--- config.mk ---
export PLATFORM = ihp-sg13g2
export DESIGN_NAME = counter_stim_driver_flat
export DESIGN_NICKNAME = d
export VERILOG_FILES = /design/src/rtl/counter_stim_driver_if.sv /design/src/rtl/counter_stim_driver.sv /design/src/flat_wrapper.sv
export SDC_FILE = /design/constraint.sdc
export NUM_CORES = 1
export LEC_CHECK = 0
export BUFFER_PORTS_ARGS = -buffer_cell sg13g2_buf_2
export CAP_MARGIN = 25
export CORE_ASPECT_RATIO = 1.1
export CORE_MARGIN = 30
export CORE_UTILIZATION = 47
export DETAILED_ROUTE_END_ITERATION = 7
export PLACE_DENSITY = 0.72
export SETUP_SLACK_MARGIN = 0.4
export SKIP_LAST_GASP = 1
export SYNTH_ARGS = -nofsm -noshare
export SYNTH_HDL_FRONTEND = slang
export SYNTH_SLANG_ARGS = --single-unit
--- constraint.sdc ---
create_clock -name clk -period 1.2 [get_ports clk]
set_input_delay 0.24 -clock clk [delete_from_list [all_inputs] [get_ports clk]]
set_output_delay 0.24 -clock clk [all_outputs]
set_load 0.05 [all_outputs]
--- src/rtl/counter_stim_driver_if.sv ---
// Command/status bundle between a host (master) and counter_stim_driver (slave).
interface counter_stim_driver_if #(
   parameter int WIDTH    = 8,
   parameter int HP_WIDTH = 8
) ();
   logic                cmd_valid;
   logic                cmd_ready;
   logic [1:0]          cmd_op;
   logic [WIDTH-1:0]    cmd_data;
   logic [HP_WIDTH-1:0] half_period;
   logic                abort;
   logic                busy;
   logic                done;

   modport master (
      output cmd_valid, cmd_op, cmd_data, half_period, abort,
      input  cmd_ready, busy, done
   );

   modport slave (
      input  cmd_valid, cmd_op, cmd_data, half_period, abort,
      output cmd_ready, busy, done
   );
endinterface

--- src/rtl/counter_stim_driver.sv ---
// Turns LOAD / COUNT_UP / COUNT_DOWN / SET_ENABLE commands into slow strobes on the counter pins.
// Define COUNTER_STIM_SHADOW_EN to add shadow_cnt, the value the counter is expected to hold.
module counter_stim_driver #(
   parameter int WIDTH    = 8,
   parameter int HP_WIDTH = 8,
   parameter int MIN_HP   = 3
) (
   input  logic                 clk,
   input  logic                 rst_n,
   counter_stim_driver_if.slave cmd_if,
   output logic                 enable_o,
   output logic                 clk_in_o,
   output logic                 load_o,
   output logic                 up_down_o,
   output logic [WIDTH-1:0]     data_o
`ifdef COUNTER_STIM_SHADOW_EN
   ,
   output logic [WIDTH-1:0]     shadow_cnt
`endif
);

   localparam logic [2:0] ST_IDLE  = 3'd0;
   localparam logic [2:0] ST_SETUP = 3'd1;
   localparam logic [2:0] ST_HIGH  = 3'd2;
   localparam logic [2:0] ST_LOW   = 3'd3;
   localparam logic [2:0] ST_DONE  = 3'd4;

   localparam logic [1:0] OP_LOAD = 2'b00;
   localparam logic [1:0] OP_UP   = 2'b01;
   localparam logic [1:0] OP_DOWN = 2'b10;
   localparam logic [1:0] OP_EN   = 2'b11;

   localparam logic [WIDTH-1:0]    ZERO_W  = {WIDTH{1'b0}};
   localparam logic [WIDTH-1:0]    ONE_W   = {{(WIDTH-1){1'b0}}, 1'b1};
   localparam logic [HP_WIDTH-1:0] HP_ZERO = {HP_WIDTH{1'b0}};
   localparam logic [HP_WIDTH-1:0] HP_ONE  = {{(HP_WIDTH-1){1'b0}}, 1'b1};
   localparam logic [HP_WIDTH-1:0] HP_MIN  = HP_WIDTH'(MIN_HP);

   // Short strobes would slip past the counter's 3-stage synchronizers, so clamp upwards.
   function automatic logic [HP_WIDTH-1:0] clamp_hp(input logic [HP_WIDTH-1:0] req);
      if (req < HP_MIN) begin
         return HP_MIN;
      end else begin
         return req;
      end
   endfunction

   logic [2:0]          state_q, state_d;
   logic [1:0]          op_q, op_d;
   logic [HP_WIDTH-1:0] hp_q, hp_d;
   logic [HP_WIDTH-1:0] timer_q, timer_d;
   logic [WIDTH-1:0]    steps_q, steps_d;
   logic [WIDTH-1:0]    data_q, data_d;
   logic                up_down_q, up_down_d;
   logic                enable_q, enable_d;
   logic                load_q, load_d;
   logic                clk_in_q, clk_in_d;
   logic                busy_q, busy_d;
   logic                ready_q, ready_d;
   logic                done_q, done_d;

   logic                accept_s;
   logic                abort_s;
   logic                phase_end_s;
   logic [HP_WIDTH-1:0] hp_req_s;

   assign accept_s    = cmd_if.cmd_valid && ready_q;
   assign abort_s     = cmd_if.abort && (state_q != ST_IDLE);
   assign phase_end_s = (timer_q == HP_ZERO);
   assign hp_req_s    = clamp_hp(cmd_if.half_period);

   // Sequencer next state: command capture, phase timing and step counting.
   always_comb begin
      state_d   = state_q;
      op_d      = op_q;
      hp_d      = hp_q;
      timer_d   = timer_q;
      steps_d   = steps_q;
      data_d    = data_q;
      up_down_d = up_down_q;
      enable_d  = enable_q;
      if (abort_s) begin
         state_d = ST_IDLE;
      end else begin
         case (state_q)
            ST_IDLE: begin
               if (accept_s) begin
                  op_d    = cmd_if.cmd_op;
                  hp_d    = hp_req_s;
                  timer_d = hp_req_s - HP_ONE;
                  steps_d = cmd_if.cmd_data;
                  case (cmd_if.cmd_op)
                     OP_LOAD: begin
                        data_d   = cmd_if.cmd_data;
                        enable_d = 1'b1;
                        state_d  = ST_SETUP;
                     end
                     OP_UP, OP_DOWN: begin
                        up_down_d = (cmd_if.cmd_op == OP_UP);
                        enable_d  = 1'b1;
                        if (cmd_if.cmd_data == ZERO_W) begin
                           state_d = ST_DONE;
                        end else begin
                           state_d = ST_SETUP;
                        end
                     end
                     OP_EN: begin
                        enable_d = cmd_if.cmd_data[0];
                        state_d  = ST_DONE;
                     end
                     default: begin
                        state_d = ST_IDLE;
                     end
                  endcase
               end else begin
                  state_d = ST_IDLE;
               end
            end
            ST_SETUP: begin
               if (phase_end_s) begin
                  state_d = ST_HIGH;
                  timer_d = hp_q - HP_ONE;
                  if (op_q != OP_LOAD) begin
                     steps_d = steps_q - ONE_W;
                  end else begin
                     steps_d = steps_q;
                  end
               end else begin
                  timer_d = timer_q - HP_ONE;
               end
            end
            ST_HIGH: begin
               if (phase_end_s) begin
                  state_d = ST_LOW;
                  timer_d = hp_q - HP_ONE;
               end else begin
                  timer_d = timer_q - HP_ONE;
               end
            end
            ST_LOW: begin
               if (phase_end_s) begin
                  // A LOAD is a single strobe; a count repeats until no steps remain.
                  if ((op_q == OP_LOAD) || (steps_q == ZERO_W)) begin
                     state_d = ST_DONE;
                  end else begin
                     state_d = ST_HIGH;
                     timer_d = hp_q - HP_ONE;
                     steps_d = steps_q - ONE_W;
                  end
               end else begin
                  timer_d = timer_q - HP_ONE;
               end
            end
            ST_DONE: begin
               state_d = ST_IDLE;
            end
            default: begin
               state_d = ST_IDLE;
            end
         endcase
      end
   end

   // Output decode from the next state so every pin and status flag leaves a flop.
   always_comb begin
      busy_d   = (state_d != ST_IDLE);
      ready_d  = (state_d == ST_IDLE);
      done_d   = (state_d == ST_DONE);
      load_d   = (state_d == ST_HIGH) && (op_d == OP_LOAD);
      clk_in_d = (state_d == ST_HIGH) && (op_d != OP_LOAD);
   end

   // State, command context and output registers.
   always_ff @(posedge clk or negedge rst_n) begin
      if (!rst_n) begin
         state_q   <= ST_IDLE;
         op_q      <= OP_LOAD;
         hp_q      <= HP_MIN;
         timer_q   <= HP_ZERO;
         steps_q   <= ZERO_W;
         data_q    <= ZERO_W;
         up_down_q <= 1'b0;
         enable_q  <= 1'b0;
         load_q    <= 1'b0;
         clk_in_q  <= 1'b0;
         busy_q    <= 1'b0;
         ready_q   <= 1'b1;
         done_q    <= 1'b0;
      end else begin
         state_q   <= state_d;
         op_q      <= op_d;
         hp_q      <= hp_d;
         timer_q   <= timer_d;
         steps_q   <= steps_d;
         data_q    <= data_d;
         up_down_q <= up_down_d;
         enable_q  <= enable_d;
         load_q    <= load_d;
         clk_in_q  <= clk_in_d;
         busy_q    <= busy_d;
         ready_q   <= ready_d;
         done_q    <= done_d;
      end
   end

   assign cmd_if.cmd_ready = ready_q;
   assign cmd_if.busy      = busy_q;
   assign cmd_if.done      = done_q;
   assign enable_o         = enable_q;
   assign clk_in_o         = clk_in_q;
   assign load_o           = load_q;
   assign up_down_o        = up_down_q;
   assign data_o           = data_q;

`ifdef COUNTER_STIM_SHADOW_EN
   logic             strobe_end_s;
   logic [WIDTH-1:0] shadow_q, shadow_d;

   // A strobe only counts once its falling edge is issued; an abort in HIGH cancels it.
   assign strobe_end_s = (state_q == ST_HIGH) && phase_end_s && !cmd_if.abort;

   // Shadow of the receiving counter, updated on each completed strobe.
   always_comb begin
      if (strobe_end_s) begin
         case (op_q)
            OP_LOAD: shadow_d = data_q;
            OP_UP:   shadow_d = shadow_q + ONE_W;
            OP_DOWN: shadow_d = shadow_q - ONE_W;
            default: shadow_d = shadow_q;
         endcase
      end else begin
         shadow_d = shadow_q;
      end
   end

   // Shadow register.
   always_ff @(posedge clk or negedge rst_n) begin
      if (!rst_n) begin
         shadow_q <= ZERO_W;
      end else begin
         shadow_q <= shadow_d;
      end
   end

   assign shadow_cnt = shadow_q;
`endif

endmodule

--- src/flat_wrapper.sv ---
// flat-port wrapper written by rule: the top's interface ports become plain ports
module counter_stim_driver_flat 
#(
   parameter int WIDTH    = 8,
   parameter int HP_WIDTH = 8,
   parameter int MIN_HP   = 3
)
  (clk, rst_n, enable_o, clk_in_o, load_o, up_down_o, data_o, cmd_if_cmd_valid, cmd_if_cmd_op, cmd_if_cmd_data, cmd_if_half_period, cmd_if_abort, cmd_if_cmd_ready, cmd_if_busy, cmd_if_done);
  counter_stim_driver_if #(.WIDTH(WIDTH), .HP_WIDTH(HP_WIDTH)) cmd_if_i ();
  input  logic clk;
  input  logic rst_n;
  output logic enable_o;
  output logic clk_in_o;
  output logic load_o;
  output logic up_down_o;
  output logic [WIDTH-1:0] data_o;
  input wire logic [$bits(cmd_if_i.cmd_valid)-1:0] cmd_if_cmd_valid;
  input wire logic [$bits(cmd_if_i.cmd_op)-1:0] cmd_if_cmd_op;
  input wire logic [$bits(cmd_if_i.cmd_data)-1:0] cmd_if_cmd_data;
  input wire logic [$bits(cmd_if_i.half_period)-1:0] cmd_if_half_period;
  input wire logic [$bits(cmd_if_i.abort)-1:0] cmd_if_abort;
  output wire logic [$bits(cmd_if_i.cmd_ready)-1:0] cmd_if_cmd_ready;
  output wire logic [$bits(cmd_if_i.busy)-1:0] cmd_if_busy;
  output wire logic [$bits(cmd_if_i.done)-1:0] cmd_if_done;
  assign cmd_if_i.cmd_valid = cmd_if_cmd_valid;
  assign cmd_if_i.cmd_op = cmd_if_cmd_op;
  assign cmd_if_i.cmd_data = cmd_if_cmd_data;
  assign cmd_if_i.half_period = cmd_if_half_period;
  assign cmd_if_i.abort = cmd_if_abort;
  assign cmd_if_cmd_ready = cmd_if_i.cmd_ready;
  assign cmd_if_busy = cmd_if_i.busy;
  assign cmd_if_done = cmd_if_i.done;
  counter_stim_driver #(.WIDTH(WIDTH), .HP_WIDTH(HP_WIDTH), .MIN_HP(MIN_HP)) u_core (.clk(clk), .rst_n(rst_n), .cmd_if(cmd_if_i), .enable_o(enable_o), .clk_in_o(clk_in_o), .load_o(load_o), .up_down_o(up_down_o), .data_o(data_o));
endmodule
--- ihp-sg13g2_excerpts/config.mk ---
# Excerpt of ihp-sg13g2/config.mk
# A value set with ?= is a default, which the design's own settings replace.
export DONT_USE_CELLS += \
sg13g2_lgcp_1 \
sg13g2_sighold \
sg13g2_slgcp_1 \
sg13g2_dfrbp_2
export MIN_ROUTING_LAYER    ?= Metal2
export MAX_ROUTING_LAYER    ?= Metal5
--- ihp-sg13g2_excerpts/tech.lef ---
# Excerpt of ihp-sg13g2/lef/sg13g2_tech.lef
LAYER Metal1
  TYPE ROUTING ;
  DIRECTION HORIZONTAL ;
  PITCH 0.42 ;
  WIDTH 0.16 ;
END Metal1
LAYER Metal2
  TYPE ROUTING ;
  DIRECTION VERTICAL ;
  PITCH 0.48 ;
  WIDTH 0.20 ;
END Metal2
LAYER Metal3
  TYPE ROUTING ;
  DIRECTION HORIZONTAL ;
  PITCH 0.42 ;
  WIDTH 0.20 ;
END Metal3
LAYER Metal4
  TYPE ROUTING ;
  DIRECTION VERTICAL ;
  PITCH 0.48 ;
  WIDTH 0.20 ;
END Metal4
LAYER Metal5
  TYPE ROUTING ;
  DIRECTION HORIZONTAL ;
  PITCH 0.42 ;
  WIDTH 0.20 ;
END Metal5
# Excerpt of ihp-sg13g2/lef/sg13g2_stdcell.lef
SITE CoreSite
  CLASS CORE ;
  SIZE 0.48 BY 3.78 ;
END CoreSite
--- ihp-sg13g2_excerpts/setRC.tcl ---
# Excerpt of ihp-sg13g2/setRC.tcl
# kohm/um and pF/um, for estimates until the routed wires are extracted.
set_layer_rc -layer Metal2 -resistance 2.53519E-03 -capacitance 1.69121E-04
set_layer_rc -layer Metal3 -resistance 1.54329E-03 -capacitance 1.82832E-04
set_layer_rc -layer Metal4 -resistance 6.31424E-04 -capacitance 1.66454E-04
set_layer_rc -layer Metal5 -resistance 6.84051E-04 -capacitance 8.57431E-05
set_wire_rc -signal -resistance 2.07259E-03 -capacitance 1.73072E-04
set_wire_rc -clock -resistance 2.48603E-03 -capacitance 1.44812E-04
--- ihp-sg13g2_excerpts/cells.lib ---
/* An excerpt, not the whole library; the values are those that the flow read. It holds, for a
   selection of cell families, the type with the most instances after synthesis of run 1. It also
   covers part of the worst setup path after synthesis of run 1. Delay tables are given for some
   arcs of that path, cut to the rows and columns near its slews and loads. Of an arc's conditions,
   only those that set its delay on the path are kept. The other tables are samples, cut to their
   first index points. Other cells, attributes and tables are omitted. */
/* ihp-sg13g2/lib/sg13g2_stdcell_typ_1p20V_25C.lib */
library (sg13g2_stdcell_typ_1p20V_25C) {
  delay_model : table_lookup;
  capacitive_load_unit (1,pf);
  leakage_power_unit : "1pW";
  time_unit : "1ns";
  voltage_unit : "1V";
  nom_temperature : 25;
  nom_voltage : 1.2;
  operating_conditions (sg13g2_stdcell_typ_1p20V_25C) {
    process : 1;
    temperature : 25;
    voltage : 1.2;
  }
  lu_table_template (TIMING_DELAY_7x7ds1) {
    variable_1 : input_net_transition;
    variable_2 : total_output_net_capacitance;
  }
  power_lut_template (passive_POWER_7x1ds1) {
    variable_1 : input_transition_time;
  }
  cell (sg13g2_a21oi_1) {
    area : 9.072;
    cell_leakage_power : 114.477;
    pin (Y) {
      direction : "output";
      function : "!((A1*A2)+B1)";
      max_capacitance : 0.3;
      timing () {
        related_pin : "A2";
        timing_sense : negative_unate;
        timing_type : combinational;
        cell_rise (TIMING_DELAY_7x7ds1) {
          index_1 ("0.0186, 0.0966, 0.174");
          index_2 ("0.001, 0.0234");
          values ( \
            "0.0549455, 0.186451", \
            "0.0831245, 0.219637", \
            "0.100136, 0.247476" \
          );
        }
      }
    }
    pin (A1) {
      direction : "input";
      capacitance : 0.00301392;
    }
    pin (A2) {
      direction : "input";
      capacitance : 0.00304949;
    }
    pin (B1) {
      direction : "input";
      capacitance : 0.00287829;
    }
  }
  cell (sg13g2_a221oi_1) {
    area : 14.5152;
    pin (Y) {
      direction : "output";
      function : "!((A1*A2)+(B1*B2)+C1)";
      max_capacitance : 0.3;
      timing () {
        related_pin : "A1";
        timing_sense : negative_unate;
        timing_type : combinational;
        when : "(A2 * B1 * !B2 * !C1)";
        cell_rise (TIMING_DELAY_7x7ds1) {
          index_1 ("0.0186, 0.0966, 0.174");
          index_2 ("0.001, 0.0234");
          values ( \
            "0.10679, 0.30735", \
            "0.135137, 0.3378", \
            "0.154811, 0.360753" \
          );
        }
      }
    }
    pin (A1) {
      direction : "input";
      capacitance : 0.00296655;
    }
    pin (A2) {
      direction : "input";
      capacitance : 0.00300247;
    }
    pin (B1) {
      direction : "input";
      capacitance : 0.00292453;
    }
    pin (B2) {
      direction : "input";
      capacitance : 0.00302059;
    }
    pin (C1) {
      direction : "input";
      capacitance : 0.0028559;
    }
  }
  cell (sg13g2_dfrbpq_1) {
    area : 48.9888;
    cell_leakage_power : 510.516;
    pin (Q) {
      direction : "output";
      function : "IQ";
      max_capacitance : 0.3;
      timing () {
        related_pin : "CLK";
        timing_sense : non_unate;
        timing_type : rising_edge;
        cell_rise (TIMING_DELAY_7x7ds1) {
          index_1 ("0.0186, 0.0966, 0.174");
          index_2 ("0.039, 0.0648, 0.108");
          values ( \
            "0.264872, 0.336742, 0.456284", \
            "0.303134, 0.374646, 0.494267", \
            "0.328671, 0.400172, 0.519756" \
          );
        }
      }
    }
    pin (CLK) {
      direction : "input";
      capacitance : 0.00276968;
      internal_power () {
        rise_power (passive_POWER_7x1ds1) {
          index_1 ("0.0186, 0.0966, 0.174");
          values ( \
            "0.0110468, 0.0106605, 0.0106869" \
          );
        }
      }
    }
    pin (D) {
      direction : "input";
      capacitance : 0.00141962;
    }
    pin (RESET_B) {
      direction : "input";
      capacitance : 0.00508666;
    }
    ff (IQ,IQN) {
      clear : "RESET_B'";
      clocked_on : "CLK";
      next_state : "D";
    }
  }
  cell (sg13g2_inv_1) {
    area : 5.4432;
    pin (Y) {
      direction : "output";
      function : "!(A)";
      max_capacitance : 0.3;
      timing () {
        related_pin : "A";
        timing_sense : negative_unate;
        timing_type : combinational;
        cell_fall (TIMING_DELAY_7x7ds1) {
          index_1 ("0.174, 0.3294, 0.6408");
          index_2 ("0.001, 0.0234");
          values ( \
            "0.0504068, 0.151895", \
            "0.0639681, 0.20284", \
            "0.0825663, 0.278092" \
          );
        }
      }
    }
    pin (A) {
      direction : "input";
      capacitance : 0.00286745;
    }
  }
  cell (sg13g2_nand3_1) {
    area : 9.072;
    pin (Y) {
      direction : "output";
      function : "!(A*B*C)";
      max_capacitance : 0.3;
      timing () {
        related_pin : "C";
        timing_sense : negative_unate;
        timing_type : combinational;
        cell_fall (TIMING_DELAY_7x7ds1) {
          index_1 ("0.174, 0.3294, 0.6408");
          index_2 ("0.001, 0.0234, 0.039");
          values ( \
            "0.099889, 0.250183, 0.344842", \
            "0.123249, 0.295429, 0.395541", \
            "0.153729, 0.37037, 0.482429" \
          );
        }
      }
    }
    pin (A) {
      direction : "input";
      capacitance : 0.00287977;
    }
    pin (B) {
      direction : "input";
      capacitance : 0.00300949;
    }
    pin (C) {
      direction : "input";
      capacitance : 0.00297917;
    }
  }
  cell (sg13g2_nor2_1) {
    area : 7.2576;
    cell_leakage_power : 82.9235;
    pin (Y) {
      direction : "output";
      function : "!(A+B)";
      max_capacitance : 0.3;
    }
    pin (A) {
      direction : "input";
      capacitance : 0.00304068;
    }
    pin (B) {
      direction : "input";
      capacitance : 0.00291906;
    }
  }
  cell (sg13g2_nor4_2) {
    area : 21.7728;
    pin (Y) {
      direction : "output";
      function : "!(A+B+C+D)";
      max_capacitance : 0.6;
      timing () {
        related_pin : "C";
        timing_sense : negative_unate;
        timing_type : combinational;
        cell_rise (TIMING_DELAY_7x7ds1) {
          index_1 ("0.0966, 0.174, 0.3294");
          index_2 ("0.001, 0.0468");
          values ( \
            "0.115165, 0.392629", \
            "0.13108, 0.416917", \
            "0.153907, 0.466131" \
          );
        }
      }
    }
    pin (A) {
      direction : "input";
      capacitance : 0.00575888;
    }
    pin (B) {
      direction : "input";
      capacitance : 0.00571716;
    }
    pin (C) {
      direction : "input";
      capacitance : 0.00567206;
    }
    pin (D) {
      direction : "input";
      capacitance : 0.00553397;
    }
  }
  cell (sg13g2_xnor2_1) {
    area : 14.5152;
    pin (Y) {
      direction : "output";
      function : "!(A^B)";
      max_capacitance : 0.3;
      timing () {
        related_pin : "B";
        timing_sense : positive_unate;
        timing_type : combinational;
        when : "A";
        cell_fall (TIMING_DELAY_7x7ds1) {
          index_1 ("0.0966, 0.174");
          index_2 ("0.001, 0.0234");
          values ( \
            "0.103958, 0.197621", \
            "0.124748, 0.219568" \
          );
        }
      }
    }
    pin (A) {
      direction : "input";
      capacitance : 0.00562179;
    }
    pin (B) {
      direction : "input";
      capacitance : 0.00508831;
    }
  }
}
# == Cells and area after synthesis of run 1, for the excerpt's cell types ==
# synth_cell_usage
cell,n,area_um2
dfrbpq_1,43,2106.5
a21oi_1,31,281.2
nor2_1,28,203.2
inv_1,14,76.2
nand3_1,5,45.4
xnor2_1,4,58.1
nor4_2,2,43.5
a221oi_1,2,29.0
types not in the excerpt (25),120,1362.3
all cells,249,4205.4

# == Worst setup path after synthesis of run 1, arc by arc ==
# OpenSTA, ideal clock, no wires.
# synth_path_start
path_kind,register to register
launch_clock_arrival_ns,0.0000
# synth_arcs
cell,arc,edges,input_slew_ns,output_load_pF,cell_delay_ns,out_arrival_ns
dfrbpq_1,CLK to Q,rise to rise,0.0000,0.0671,0.3340,0.3340
inv_1,A to Y,rise to fall,0.2782,0.0174,0.1521,0.4861
a221oi_1,A1 to Y,fall to rise,0.1101,0.0030,0.1562,0.6423
a21oi_1,B1 to Y,rise to fall,0.1076,0.0197,0.1122,0.7545
nor4_2,C to Y,fall to rise,0.1494,0.0167,0.2228,0.9774
nand3_1,C to Y,rise to fall,0.2080,0.0076,0.1508,1.1281
xnor2_1,B to Y,fall to fall,0.1009,0.0030,0.1135,1.2416
a21oi_1,A2 to Y,fall to rise,0.0433,0.0014,0.0663,1.3079
# synth_path_end
t_arrival_ns,1.3079
required_time_ns,1.0771
slack_ns,-0.2308

==> flow_metrics.env, run 1 <==
export IMPL_cts_max_level=3
export IMPL_ff_latch_area_mm2=0.00215
export IMPL_synth_area_leaders="dfrbpq_1 50%, mux2_1 7.3%, a21oi_1 6.7%, nor2_1 4.8%, o21ai_1 4.7%"
export IMPL_cts_root_buffer="buf_4"
export IMPL_placedInstanceArea_mm2=0.00517
export IMPL_io_pins=37
export IMPL_dp_final_hpwl_um=7330
export IMPL_max_slew_worst_pin_slew_ns=0.251
export IMPL_combPwrFrac_pct=45.2
export IMPL_hold_buffers=0
export IMPL_max_freq_ghz=0.762
export IMPL_fin_area_mm2=0.00622
export IMPL_stdcell_count=415
export IMPL_critPathKind="reg2reg"
export IMPL_nets=434
export IMPL_relSlewSlack_pct=90.0
export IMPL_worstHoldEndpoint="u_core.hp_q[1]"
export IMPL_drv_slew=0
export IMPL_fillers=407
export IMPL_finClkSkew_ns=0.00769
export IMPL_yosysSeqAreaShare_pct=50.1
export IMPL_grt_antenna_before_repair=0
export IMPL_hold_class="in2reg"
export IMPL_outcome="finished, violations left"
export IMPL_synth_area_leader_cell="dfrbpq_1"
export IMPL_cts_reportedPaths_clkPinSlew_ns=0.05
export IMPL_vdd_drop_max_mv=9.87
export IMPL_metal3_length_um=4150
export IMPL_yosysWarnings=1
export IMPL_yosysMostFrequentCell="dfrbpq_1"
export IMPL_period_needed_ns=1.31
export IMPL_synth_top_area_share_pct=50.1
export IMPL_vias=2448
export IMPL_cp_data_required_time_ns=1.31
export IMPL_clk_path_buf_depth=2
export IMPL_drv_cap=0
export IMPL_final_setup_tns_ns=-1.62
export IMPL_syn_nets=271
export IMPL_gp_congestion=0.486
export IMPL_synthToLayoutAreaGrowth_pct=47.9
export IMPL_first_global_vias=2402
export IMPL_grt_use_total_pct=5.78
export IMPL_r2r_end="u_core.steps_q[2]"
export IMPL_multiInputGateArea_mm2=0.00208
export IMPL_chipWidth_um=150
export IMPL_ys_seq_elements=43
export IMPL_r2r_setup_slack_ns=-0.11
export IMPL_ys_types=33
export IMPL_metal2_length_um=5680
export IMPL_synth_common_cells="43 x dfrbpq_1, 31 x a21oi_1, 28 x nor2_1"
export IMPL_setup_viol=29
export IMPL_pwr_share_seq_pct=45.7
export IMPL_clock_latency_ns=0.23
export IMPL_violations="negative setup slack"
export IMPL_wl_metal4_um=467
export IMPL_worstReg2RegStart="u_core.timer_q[3]"
export IMPL_placement_io_buffers=36
export IMPL_holdPathStages=2
export IMPL_drcViolationCount=0
export IMPL_netSwitchingPower_mw=2.17
export IMPL_setup_worst_path_end_class="flip-flop"
export IMPL_netlist_instances=249
export IMPL_dp_cells=353
export IMPL_critPathLaunchType="flip-flop"
export IMPL_dieArea_mm2=0.0239
export IMPL_cts_tree="built"
export IMPL_diodes=0
export IMPL_crit_arrival_ns=1.42
export IMPL_vias_per_cell=5.90
export IMPL_initial_utilization_pct=47.7
export IMPL_die_y_um=159
export IMPL_p_clk_share_pct=9.1
export IMPL_first_iter_violations=195
export IMPL_internal_power_mw=4.73
export IMPL_cts_sinks=43
export IMPL_period_share_pct=109
export IMPL_min_from="cmd_if_half_period[1]"
export IMPL_overflow=0
export IMPL_num_tap_cells=0
export IMPL_grt_max_degree=9
export IMPL_critPathMaxFanout=7
export IMPL_antenna_left=0
export IMPL_drt_wl_total_um=10300
export IMPL_rsz0062_at_grt="true"
export IMPL_final_setup_worst_slack_ns=-0.112
export IMPL_finalPower_mw=6.90
export IMPL_std_cell_rows=26
export IMPL_hold_violations=0
export IMPL_p_leak_nw=214
export IMPL_synth_ff_type="dfrbpq_1"
export IMPL_rr_worst_depth=9
export IMPL_wire_per_inst_um=24.8
export IMPL_dr_pass1_iters=4
export IMPL_grt_pass1_wl_um=15600
export IMPL_placeableCoreArea_mm2=0.00882
export IMPL_drv_fanout=0
export IMPL_power_density_mw_per_mm2=1110
export IMPL_drive_gt1_share_pct=33.3
export IMPL_p_sw_share_pct=31.4
export IMPL_numCtsBuffers=9
export IMPL_avgSynthCellArea_um2=16.9
export IMPL_mappedNetlistArea_mm2=0.00421
## critical path: stages, from the launching register on
cell and delay, ns:
dfrbpq_2 0.19, nor4_2 0.18, buf_8 0.13, nand3b_1 0.12, a21oi_2 0.10, nor2_2 0.04
or2_2 0.16, buf_8 0.09, o21ai_1 0.11, o21ai_1 0.08
## kinds of logic (layout without fill, tap and decap cells)
kind of cell           Yosys count  after routing  share of synthesized area (%)
AND/OR/NAND/NOR                 95             95                           20.9
AO/OA/AOI/OAI                   68             68                           15.7
XOR/XNOR                         5              5                           1.73
multiplexers                    17             17                           7.33
flip-flops                      43             43                           50.1
buffers and inverters           21            187                           4.23
## how the worst max path moves through the flow
stage / end / slack [ns] / startpoint / depth (start not counted)
after detailed placement: u_core.timer_q[6] / -0.14 / cmd_if_half_period[2] / 8
after floorplan: u_core.timer_q[7] / -0.09 / u_core.cmd_if.done / 7
after CTS: u_core.timer_q[7] / -0.09 / u_core.state_q[0] / 7
after global routing: u_core.steps_q[2] / -0.20 / u_core.timer_q[0] / 9
after global placement: u_core.timer_q[7] / -0.08 / u_core.state_q[0] / 7
final: u_core.steps_q[2] / -0.11 / u_core.timer_q[3] / 9
## per-layer routing
metal   track usage (%)  vias up  share of wire, %
Metal5                0        -                 0
Metal4                0        0               4.5
Metal3             8.64       68                40
Metal2             15.1     1124                55
Metal1                -     1256                 -
## registers in the layout, indices dropped and copies added, names as in the netlist
name,count
u_core.clk_in_o,1
u_core.state_q,2
u_core.timer_q,8
u_core.cmd_if.busy,1
u_core.cmd_if.done,1
u_core.enable_o,1
u_core.cmd_if.cmd_ready,1
u_core.load_o,1
u_core.data_o,8
u_core.steps_q,8
u_core.op_q,2
u_core.up_down_o,1
u_core.hp_q,8
## cell type report
| cell class | count | area share, % |
|---|---|---|
| inverters | 14 | 1.31 |
| multi-input cells | 185 | 33.5 |
| clock inverters | 5 | 0.437 |
| flip-flops and latches | 43 | 34.6 |
| clock buffers | 9 | 2.10 |
| repair buffers | 159 | 28.1 |
## power by group through the flow
stage	sequential [mW]	combinational [mW]	clock (mW)
global route	3.19	3.35	0.691
global placement	3.07	2.21	0
floorplan	3.33	1.23	0
detailed placement	3.09	2.24	0
finish	3.15	3.12	0.627
CTS	3.09	2.79	0.638
## per-stage QoR
stage	util, %	hold slack (ns)	setup slack, ns
after CTS	66.6	0.159	-0.0859
after global placement	58.7	0.278	-0.0843
after detailed placement	58.7	0.285	-0.144
after global routing	70.5	0.150	-0.198
after floorplan	-	0.262	-0.0944
final	70.5	0.169	-0.112
## placed cells by master, fill, tap and decap left out, types with 2 or more instances in the layout
| master | count |
|---|---|
| nor2_1 | 23 |
| inv_1 | 16 |
| and3_1 | 2 |
| dfrbpq_1 | 19 |
| inv_2 | 3 |
| buf_1 | 93 |
| nor3_2 | 5 |
| or2_1 | 5 |
| nand2b_1 | 3 |
| a21o_1 | 3 |
| nand2_1 | 10 |
| and2_1 | 4 |
| nor4_2 | 6 |
| buf_8 | 30 |
| mux2_1 | 17 |
| nand3_1 | 5 |
| xnor2_1 | 4 |
| a21oi_2 | 12 |
| buf_2 | 34 |
| buf_4 | 10 |
| nand2_2 | 5 |
| nor2_2 | 6 |
| nor2b_1 | 5 |
| o21ai_1 | 22 |
| a22oi_1 | 9 |
| nand4_1 | 4 |
| nand3b_1 | 2 |
| a21oi_1 | 20 |
| nor4_1 | 5 |
| dfrbpq_2 | 24 |
| a221oi_1 | 2 |
## what timing repair did
item | CTS | global route
gates resized for setup | 49 | 42
pin swaps | 30 | 25
setup endpoints to repair | 56 | 58
setup buffers | 28 | 20
(Power assumes the default switching activity.)
==> run 2, diff against run 1 <==
--- a/config.mk
+++ b/config.mk
@@ -9,9 +9,9 @@
 export CAP_MARGIN = 25
 export CORE_ASPECT_RATIO = 1.1
 export CORE_MARGIN = 30
-export CORE_UTILIZATION = 47
+export CORE_UTILIZATION = 50
 export DETAILED_ROUTE_END_ITERATION = 7
-export PLACE_DENSITY = 0.72
+export PLACE_DENSITY = 0.76
 export SETUP_SLACK_MARGIN = 0.4
 export SKIP_LAST_GASP = 1
 export SYNTH_ARGS = -nofsm -noshare
==> flow_metrics.env, run 2 (synthesized netlist as in run 1, its figures left out) <==
export IMPL_outcome="finished, violations left"
export IMPL_violations="negative setup slack"
export IMPL_drv_cap=0
export IMPL_first_global_vias=2361
export IMPL_clock_latency_ns=0.23
export IMPL_drt_wl_total_um=10900
export IMPL_rsz0062_at_grt="true"
export IMPL_grt_max_degree=9
export IMPL_dieArea_mm2=0.0230
export IMPL_synthToLayoutAreaGrowth_pct=46.9
export IMPL_pre_cts_ws_ns=-0.116
export IMPL_r2r_setup_slack_ns=-0.16
export IMPL_dr_pass1_iters=4
export IMPL_rr_worst_depth=10
export IMPL_stdcell_count=409
export IMPL_netSwitchingPower_mw=2.20
export IMPL_top_usage_layer="Metal2"
export IMPL_fillers=329
export IMPL_dp_cells=361
export IMPL_p_clk_share_pct=9.4
export IMPL_pwr_share_seq_pct=45.7
export IMPL_finClkSkew_ns=0.0130
export IMPL_hold_buffers=0
export IMPL_drcViolationCount=0
export IMPL_relSlewSlack_pct=89.8
export IMPL_mostFrequentLayoutCell="buf_1"
export IMPL_worstHoldEndpoint="u_core.hp_q[1]"
export IMPL_internal_power_mw=4.72
export IMPL_finish_utilization_pct=75.2
export IMPL_period_needed_ns=1.36
export IMPL_multiInputGateArea_mm2=0.00207
export IMPL_diodes=0
export IMPL_gp_congestion=0.519
export IMPL_wire_per_inst_um=26.6
export IMPL_grt_use_total_pct=5.89
export IMPL_std_cell_rows=25
export IMPL_cp_data_required_time_ns=1.31
export IMPL_gr_usage_metal4_pct=0.0599
export IMPL_drive_gt1_share_pct=33.5
export IMPL_drv_slew=0
export IMPL_power_density_mw_per_mm2=1120
export IMPL_clk_path_buf_depth=2
export IMPL_final_setup_tns_ns=-1.13
export IMPL_cts_reportedPaths_clkPinSlew_ns=0.05
export IMPL_whs_ns=0.160
export IMPL_critPathLaunchType="flip-flop"
export IMPL_final_setup_worst_slack_ns=-0.159
export IMPL_crit_arrival_ns=1.46
export IMPL_dp_final_hpwl_um=7310
export IMPL_critPathMaxFanout=4
export IMPL_r2r_end="u_core.timer_q[2]"
export IMPL_grt_use_metal2_pct=15.9
export IMPL_io_pins=37
export IMPL_ff_latch_area_mm2=0.00214
export IMPL_chipWidth_um=147
export IMPL_cts_root_buffer="buf_4"
export IMPL_critPathKind="reg2reg"
export IMPL_final_cell_mix="84 x buf_1, 36 x buf_2, 27 x buf_8"
export IMPL_p_sw_share_pct=31.8
export IMPL_fin_area_mm2=0.00618
export IMPL_placedInstanceArea_mm2=0.00519
export IMPL_finalPower_mw=6.92
export IMPL_antenna_left=0
export IMPL_period_share_pct=113
export IMPL_grt_antenna_before_repair=0
export IMPL_worstReg2RegStart="u_core.timer_q[2]"
export IMPL_hold_violations=0
export IMPL_setup_viol=18
export IMPL_vdd_drop_max_mv=12.4
export IMPL_max_freq_ghz=0.736
export IMPL_holdPathStages=2
export IMPL_grt_pass1_wl_um=15300
export IMPL_first_iter_violations=273
export IMPL_initial_utilization_pct=51.2
export IMPL_cts_sinks=43
export IMPL_numCtsBuffers=9
export IMPL_setup_worst_path_end_class="flip-flop"
export IMPL_min_from="cmd_if_half_period[1]"
export IMPL_hold_class="in2reg"
export IMPL_placement_io_buffers=36
export IMPL_grt_util_metal3_pct=8.47
export IMPL_drv_fanout=0
export IMPL_vias=2545
export IMPL_placeableCoreArea_mm2=0.00821
export IMPL_cts_max_level=3
export IMPL_num_tap_cells=0
export IMPL_combPwrFrac_pct=44.9
export IMPL_vias_per_cell=6.22
export IMPL_p_leak_nw=185
export IMPL_overflow=0
export IMPL_max_slew_worst_pin_slew_ns=0.256
export IMPL_cts_tree="built"
export IMPL_nets=426
export IMPL_die_y_um=156
-- run 2: changes by cell type in the layout (fill, tap and decap cells not counted), sizes merged --
| cell | before | now |
|---|---|---|
| buf | 168 | 162 |
-- run 2: per-layer routing --
layer / routed length [um] / up-vias
Metal3: 4260 / 116
Metal1: - / 1244
Metal4: 811 / 0
Metal2: 5800 / 1185
Metal5: 0 / -
-- run 2: worst max-delay path: stages (launching register included) --
cell and delay, ns:
dfrbpq_2 0.19, nor4_2 0.15, buf_2 0.14, nand3_1 0.11
a22oi_1 0.18, buf_1 0.13, buf_1 0.07, buf_1 0.06
buf_1 0.07, o21ai_1 0.07, a21oi_1 0.08
-- run 2: power by group through the flow --
stage                     clock network (mW)  logic (mW)  registers [mW]
after floorplan                            0        1.23            3.33
after global placement                     0        2.19            3.08
after detailed placement                   0        2.23            3.10
after CTS                              0.652        2.69            3.10
after global routing                   0.698        3.31            3.21
final                                  0.647        3.11            3.16
-- run 2: area by class of cell --
| cell class | instances | area share (%) |
|---|---|---|
| clock buffers | 11 | 2.35 |
| clock inverters | 5 | 0.441 |
| inverters | 14 | 1.32 |
| multi-input cells | 185 | 33.5 |
| flip-flops and latches | 43 | 34.7 |
| repair buffers | 151 | 27.6 |
-- run 2: how the worst max path moves through the flow --
stage | startpoint | depth (start not counted) | to
after floorplan | u_core.cmd_if.done | 7 | u_core.timer_q[7]
after global placement | cmd_if_half_period[6] | 9 | u_core.timer_q[7]
after detailed placement | cmd_if_half_period[3] | 9 | u_core.timer_q[7]
after CTS | u_core.state_q[1] | 7 | u_core.timer_q[7]
after global routing | u_core.timer_q[2] | 10 | u_core.timer_q[2]
final | u_core.timer_q[2] | 10 | u_core.timer_q[2]
-- run 2: repair_timing --
action | CTS | global route
setup endpoints to repair | 55 | 57
gates resized for setup | 55 | 44
pin swaps | 27 | 9
setup buffers | 24 | 8
